<file path="config.mk">
export PLATFORM = asap7
export DESIGN_NAME = instr_fetch_flat
export DESIGN_NICKNAME = d
export VERILOG_FILES = /design/src/rtl/instr_fetch_if.sv /design/src/rtl/instr_fetch.sv /design/src/flat_wrapper.sv
export SDC_FILE = /design/constraint.sdc
export NUM_CORES = 1
export LEC_CHECK = 0
export ABC_AREA = 1
export BUFFER_PORTS_ARGS = -buffer_cell BUFx2_ASAP7_75t_R
export CAP_MARGIN = 0
export CORE_MARGIN = 1
export CORE_UTILIZATION = 53
export CORNER = TC
export DETAILED_ROUTE_END_ITERATION = 6
export PLACE_DENSITY_LB_ADDON = 0.12
export SKIP_LAST_GASP = 1
export SLEW_MARGIN = 20
export SYNTH_ARGS = -nofsm -noshare
export SYNTH_HDL_FRONTEND = slang
export SYNTH_SLANG_ARGS = --single-unit
</file>
<file path="constraint.sdc">
# times in ps, capacitances in fF
create_clock -name CLK -period 270 [get_ports CLK]
set_input_delay 54 -clock CLK [delete_from_list [all_inputs] [get_ports CLK]]
set_output_delay 54 -clock CLK [all_outputs]
set_load 5 [all_outputs]
</file>
<file path="src/rtl/instr_fetch_if.sv">
// Fetch-stage bundle: run control, program-memory read bus and decoder output.
// The fetch stage drives through master; memory, execute and decoder sit on slave.
interface instr_fetch_if #(
    parameter int PC_WIDTH    = 8,
    parameter int INSTR_WIDTH = 16
);
    logic                   EN;
    logic                   JMP;
    logic [PC_WIDTH-1:0]    JMP_ADDR;
    logic                   STALL;
    logic [PC_WIDTH-1:0]    PM_ADDR;
    logic                   PM_RE;
    logic [INSTR_WIDTH-1:0] PM_RDATA;
    logic [INSTR_WIDTH-1:0] INSTR;
    logic                   ID_CE;
    logic [PC_WIDTH-1:0]    PC;
    logic                   HALTED;

    modport master (
        input  EN, JMP, JMP_ADDR, STALL, PM_RDATA,
        output PM_ADDR, PM_RE, INSTR, ID_CE, PC, HALTED
    );

    modport slave (
        output EN, JMP, JMP_ADDR, STALL, PM_RDATA,
        input  PM_ADDR, PM_RE, INSTR, ID_CE, PC, HALTED
    );
endinterface

</file>
<file path="src/rtl/instr_fetch.sv">
// Instruction fetch stage: PC, synchronous program-memory reads, registered
// issue to the decoder with stall, redirect and HALT handling.
module instr_fetch #(
    parameter int         PC_WIDTH    = 8,
    parameter int         INSTR_WIDTH = 16,
    parameter logic [3:0] HALT_OPCODE = 4'hF
) (
    input  logic          CLK,
    input  logic          RST,
    instr_fetch_if.master bus
);

    typedef enum logic [2:0] {
        S_IDLE,
        S_REQ,
        S_WAIT,
        S_ISSUE,
        S_HALT
    } state_e;

    state_e                 state_q;
    logic [PC_WIDTH-1:0]    fetch_pc_q;
    logic [INSTR_WIDTH-1:0] instr_q;
    logic [PC_WIDTH-1:0]    pc_q;
    logic                   id_ce_q;
    logic                   halted_q;
    logic [3:0]             op_code;
    state_e                 resume_st;

    assign op_code   = instr_q[INSTR_WIDTH-1 -: 4];
    assign resume_st = bus.EN ? S_REQ : S_IDLE;

    assign bus.PM_RE   = (state_q == S_REQ);
    assign bus.PM_ADDR = fetch_pc_q;
    assign bus.INSTR   = instr_q;
    assign bus.ID_CE   = id_ce_q;
    assign bus.PC      = pc_q;
    assign bus.HALTED  = halted_q;

    always_ff @(posedge CLK or posedge RST) begin
        if (RST) begin
            state_q    <= S_IDLE;
            fetch_pc_q <= '0;
            instr_q    <= '0;
            pc_q       <= '0;
            id_ce_q    <= 1'b0;
            halted_q   <= 1'b0;
        end else begin
            if (bus.JMP) begin
                fetch_pc_q <= bus.JMP_ADDR;
            end
            unique case (state_q)
                S_IDLE: begin
                    if (bus.EN) begin
                        state_q <= S_REQ;
                    end
                end
                S_REQ: begin
                    state_q <= bus.JMP ? resume_st : S_WAIT;
                end
                S_WAIT: begin
                    // A redirect here drops the returning word unseen
                    if (bus.JMP) begin
                        state_q <= resume_st;
                    end else begin
                        instr_q    <= bus.PM_RDATA;
                        pc_q       <= fetch_pc_q;
                        fetch_pc_q <= fetch_pc_q + 1'b1;
                        id_ce_q    <= 1'b1;
                        state_q    <= S_ISSUE;
                    end
                end
                S_ISSUE: begin
                    if (bus.JMP) begin
                        id_ce_q <= 1'b0;
                        state_q <= resume_st;
                    end else if (!bus.STALL) begin
                        id_ce_q <= 1'b0;
                        if (op_code == HALT_OPCODE) begin
                            halted_q <= 1'b1;
                            state_q  <= S_HALT;
                        end else begin
                            state_q <= resume_st;
                        end
                    end
                end
                S_HALT: begin
                    if (bus.JMP && bus.EN) begin
                        halted_q <= 1'b0;
                        state_q  <= S_REQ;
                    end
                end
                default: state_q <= S_IDLE;
            endcase
        end
    end

endmodule
</file>
<file path="src/flat_wrapper.sv">
// flat-port wrapper written by rule: the top's interface ports become plain ports
module instr_fetch_flat 
#(
    parameter int         PC_WIDTH    = 8,
    parameter int         INSTR_WIDTH = 16,
    parameter logic [3:0] HALT_OPCODE = 4'hF
)
  (CLK, RST, bus_EN, bus_JMP, bus_JMP_ADDR, bus_STALL, bus_PM_RDATA, bus_PM_ADDR, bus_PM_RE, bus_INSTR, bus_ID_CE, bus_PC, bus_HALTED);
  instr_fetch_if #(.PC_WIDTH(PC_WIDTH), .INSTR_WIDTH(INSTR_WIDTH)) bus_i ();
  input  logic CLK;
  input  logic RST;
  input wire logic [$bits(bus_i.EN)-1:0] bus_EN;
  input wire logic [$bits(bus_i.JMP)-1:0] bus_JMP;
  input wire logic [$bits(bus_i.JMP_ADDR)-1:0] bus_JMP_ADDR;
  input wire logic [$bits(bus_i.STALL)-1:0] bus_STALL;
  input wire logic [$bits(bus_i.PM_RDATA)-1:0] bus_PM_RDATA;
  output wire logic [$bits(bus_i.PM_ADDR)-1:0] bus_PM_ADDR;
  output wire logic [$bits(bus_i.PM_RE)-1:0] bus_PM_RE;
  output wire logic [$bits(bus_i.INSTR)-1:0] bus_INSTR;
  output wire logic [$bits(bus_i.ID_CE)-1:0] bus_ID_CE;
  output wire logic [$bits(bus_i.PC)-1:0] bus_PC;
  output wire logic [$bits(bus_i.HALTED)-1:0] bus_HALTED;
  assign bus_i.EN = bus_EN;
  assign bus_i.JMP = bus_JMP;
  assign bus_i.JMP_ADDR = bus_JMP_ADDR;
  assign bus_i.STALL = bus_STALL;
  assign bus_i.PM_RDATA = bus_PM_RDATA;
  assign bus_PM_ADDR = bus_i.PM_ADDR;
  assign bus_PM_RE = bus_i.PM_RE;
  assign bus_INSTR = bus_i.INSTR;
  assign bus_ID_CE = bus_i.ID_CE;
  assign bus_PC = bus_i.PC;
  assign bus_HALTED = bus_i.HALTED;
  instr_fetch #(.PC_WIDTH(PC_WIDTH), .INSTR_WIDTH(INSTR_WIDTH), .HALT_OPCODE(HALT_OPCODE)) u_core (.CLK(CLK), .RST(RST), .bus(bus_i));
endmodule
</file>
==> flow_summary.ini <==
[floorplanning]
chipHeight_um = 9.51
die_w_um = 9.51
row_count = 27
die_area_um2 = 90.5
core_um2 = 54.3
io_pins = 64
start_util_pct = 55.1

[drt]
drt-vias-per-instance = 5.62
ant_nets = 0
drc = 0
vias = 2117
drt_iter0_markers = 11
wl_um = 562
wl_per_cell_um = 1.49
dr.pass1.iters = 3

[worst_setup_path]
r2r-start = u_core.state_q[2]
cp-start-kind = flip-flop
worstPathCellList = BUFx3, AND3x4, BUFx6f
ff2ff_path_depth = 7
r2r-end = u_core.bus.INSTR[0]
path_depth = 3
cp_top_family = flip-flops
cp_slowest_cell = DFFASRHQNx1
crit_start = u_core.state_q[2]
critPathMaxFanout = 3
crit_arrival_ps = 213
worst_setup_path_end_kind = output pin
cp.required_ps = 216
max_stage_delay_ps = 78
path_buf_inv = 2
r2r_slack_ps = 9
crit_type = reg -> out

[clocking]
clock_sinks = 37
cts_hold_buf = 0
cts_tree = built
ctsHtreeMaxLevel = 2
cts_root_buf = BUFx2
clk_latency_ps = 54
ctsLongestPathBuffers = 2
cts-buffers-inserted = 5
clkSlewWorstSetupHoldPaths_ps = 36

[pwr]
report.power.total_uw = 898
vdd_drop_max_mv = 3.82
leakagePower_nw = 25.4
p_per_area_nw_per_um2 = 23200

[min_path]
hold_start = bus_PM_RDATA[14]
min-delay-path-class = in -> reg
holdPathStages = 2
min_to = u_core.bus.INSTR[14]

[yosys]
yosys_register_bits = 37
synth_top_area_share_pct = 46.9
synth_async_sr_flop_share_pct = 100
avgSynthCellArea_um2 = 0.138
synthTopCellsByCount = INVx1 (42), DFFASRHQNx1 (37), NOR2x1 (34)
syn_area_um2 = 29.9
synthDistinctLibCells = 26
synth_top_flop_cell = DFFASRHQNx1
ys_warn_count = 1
synth.most_common_cell = INVx1
synthCells = 217
yosysSeqAreaShare_pct = 46.9
yosysTopAreaCell = DFFASRHQNx1
synth.area.top_cells = DFFASRHQNx1 (47%), NOR2x1 (9.9%), AO21x2 (7.5%)

[sta]
period_share_pct = 98.7
finalHoldViolCount = 0
whs_ps = 16.4
skew_ps = 5.32
relSlewSlack_pct = 65.7
clock.fmax_mhz = 3750
final_period_minus_worst_setup_slack_ps = 267
slew_violations = 0
setup_slack_ps = 3.46
tightestPinTransition_ps = 110
final-setup-viol-count = 0
rsz0062_at_grt = true

[place]
place_inst = 366
finalWeightedCongestion = 0.505
placement.io_buffers = 63
hpwl_um = 442
pre_cts_ws_ps = 17.8

[global_route]
grt_pass1_vias = 2105
grt_use_total_pct = 8.24
grt_overflow_total = 0
grt_pass1_wl_um = 940
grt_max_degree = 26

[finish]
fillers = 299
finalNetCount = 351
finalNonFillerCells = 377
syn_to_final_growth_pct = 29.5
n_antenna_cell = 0
layout-drive-gt1-share_pct = 37.2

[run_status]
status = completed

[run]
cap_violations = 0
[sequential cells by signal, summed over array words and instances, names as in the netlist]
register,flops
u_core.bus.INSTR,16
u_core.bus.ID_CE,1
u_core.state_q,3
u_core.bus.PC,8
u_core.bus.HALTED,1
u_core.bus.PM_ADDR,8
[metal layers]
layer,vias to the layer above,global-route usage (%),wire (um)
M1,833,-,-
M2,1117,16.6,197
M3,124,16.9,281
M4,43,3.49,50
M5,0,3.45,33
M6,0,0,0
M7,-,0,0
[worst register-to-register path, delay by kind of cell, from the launching register on]
kind	cells	stage delay [ps]
buffers and inverters	2	57
and+or+nand+nor	4	91
DFF	1	78
AOI/OAI and AO/OA	1	18
[area by class of cell]
type / count / area [um2] / area share [%]
multi-input cells: 125 / 13.0 / 33.5
well taps: 54 / 1.57 / 4.06
flip-flops and latches: 37 / 14.0 / 36.2
clock buffers: 8 / 0.919 / 2.37
inverters: 44 / 2.01 / 5.19
repair buffers: 72 / 5.63 / 14.5
tie cells: 37 / 1.62 / 4.18
[placed cells by master, fill, tap and decap left out, drive strengths merged]
cell type	synthesis	layout
OR4	1	1
XOR2	2	2
NAND2	17	17
AND3	6	6
NOR3	2	2
OA21	1	1
INV	44	44
OAI21	12	12
AOI21	3	3
TIEHI	1	37
NOR2	36	36
DFFASRHQN	37	37
BUF	10	80
AO21	33	33
AND2	6	6
NAND3	5	5
OAI22	1	1
[stage by stage]
step           util (%)  instance area, um2  TNS, ps
2_1_floorplan         -                31.5        0
3_3_place_gp       68.8                37.4        0
3_5_place_dp       68.8                37.4        0
4_1_cts            71.0                38.6        0
5_1_grt            71.3                38.8    -2.28
6_report           71.3                38.8        0
[how the worst max path moves through the flow]
| stage | endpoint | slack, ps |
|---|---|---|
| finish | bus_PM_RE | 3 |
| global route | bus_PM_RE | -2 |
| CTS | bus_PM_RE | 1 |
| detailed placement | u_core.bus.INSTR[9] | 18 |
| global placement | u_core.bus.INSTR[0] | 24 |
| floorplan | u_core.bus.INSTR[15] | 34 |
[power by group]
part | internal (mW) | total, mW | switching (mW)
logic | 0.205 | 0.480 | 0.274
registers | 0.246 | 0.304 | 0.0581
clock network | 0.0590 | 0.114 | 0.0550
total | 0.511 | 0.898 | 0.387
[cells by family (layout without fill, tap and decap cells)]
| kind of cell | Yosys count | after routing | share of synthesized area (%) |
|---|---|---|---|
| AND/OR/NAND/NOR | 73 | 73 | 24.5 |
| buffers and inverters | 54 | 124 | 9.99 |
| AO/OA/AOI/OAI | 50 | 50 | 17.4 |
| flip-flops | 37 | 37 | 46.9 |
| XOR/XNOR | 2 | 2 | 1.07 |
| other | 1 | 37 | 0.146 |
[timing repair]
action                     4_1_cts  5_1_grt
setup buffers                    2        1
setup endpoints to repair        1        2
gates resized for setup          5        1
(Power assumes the default switching activity.)
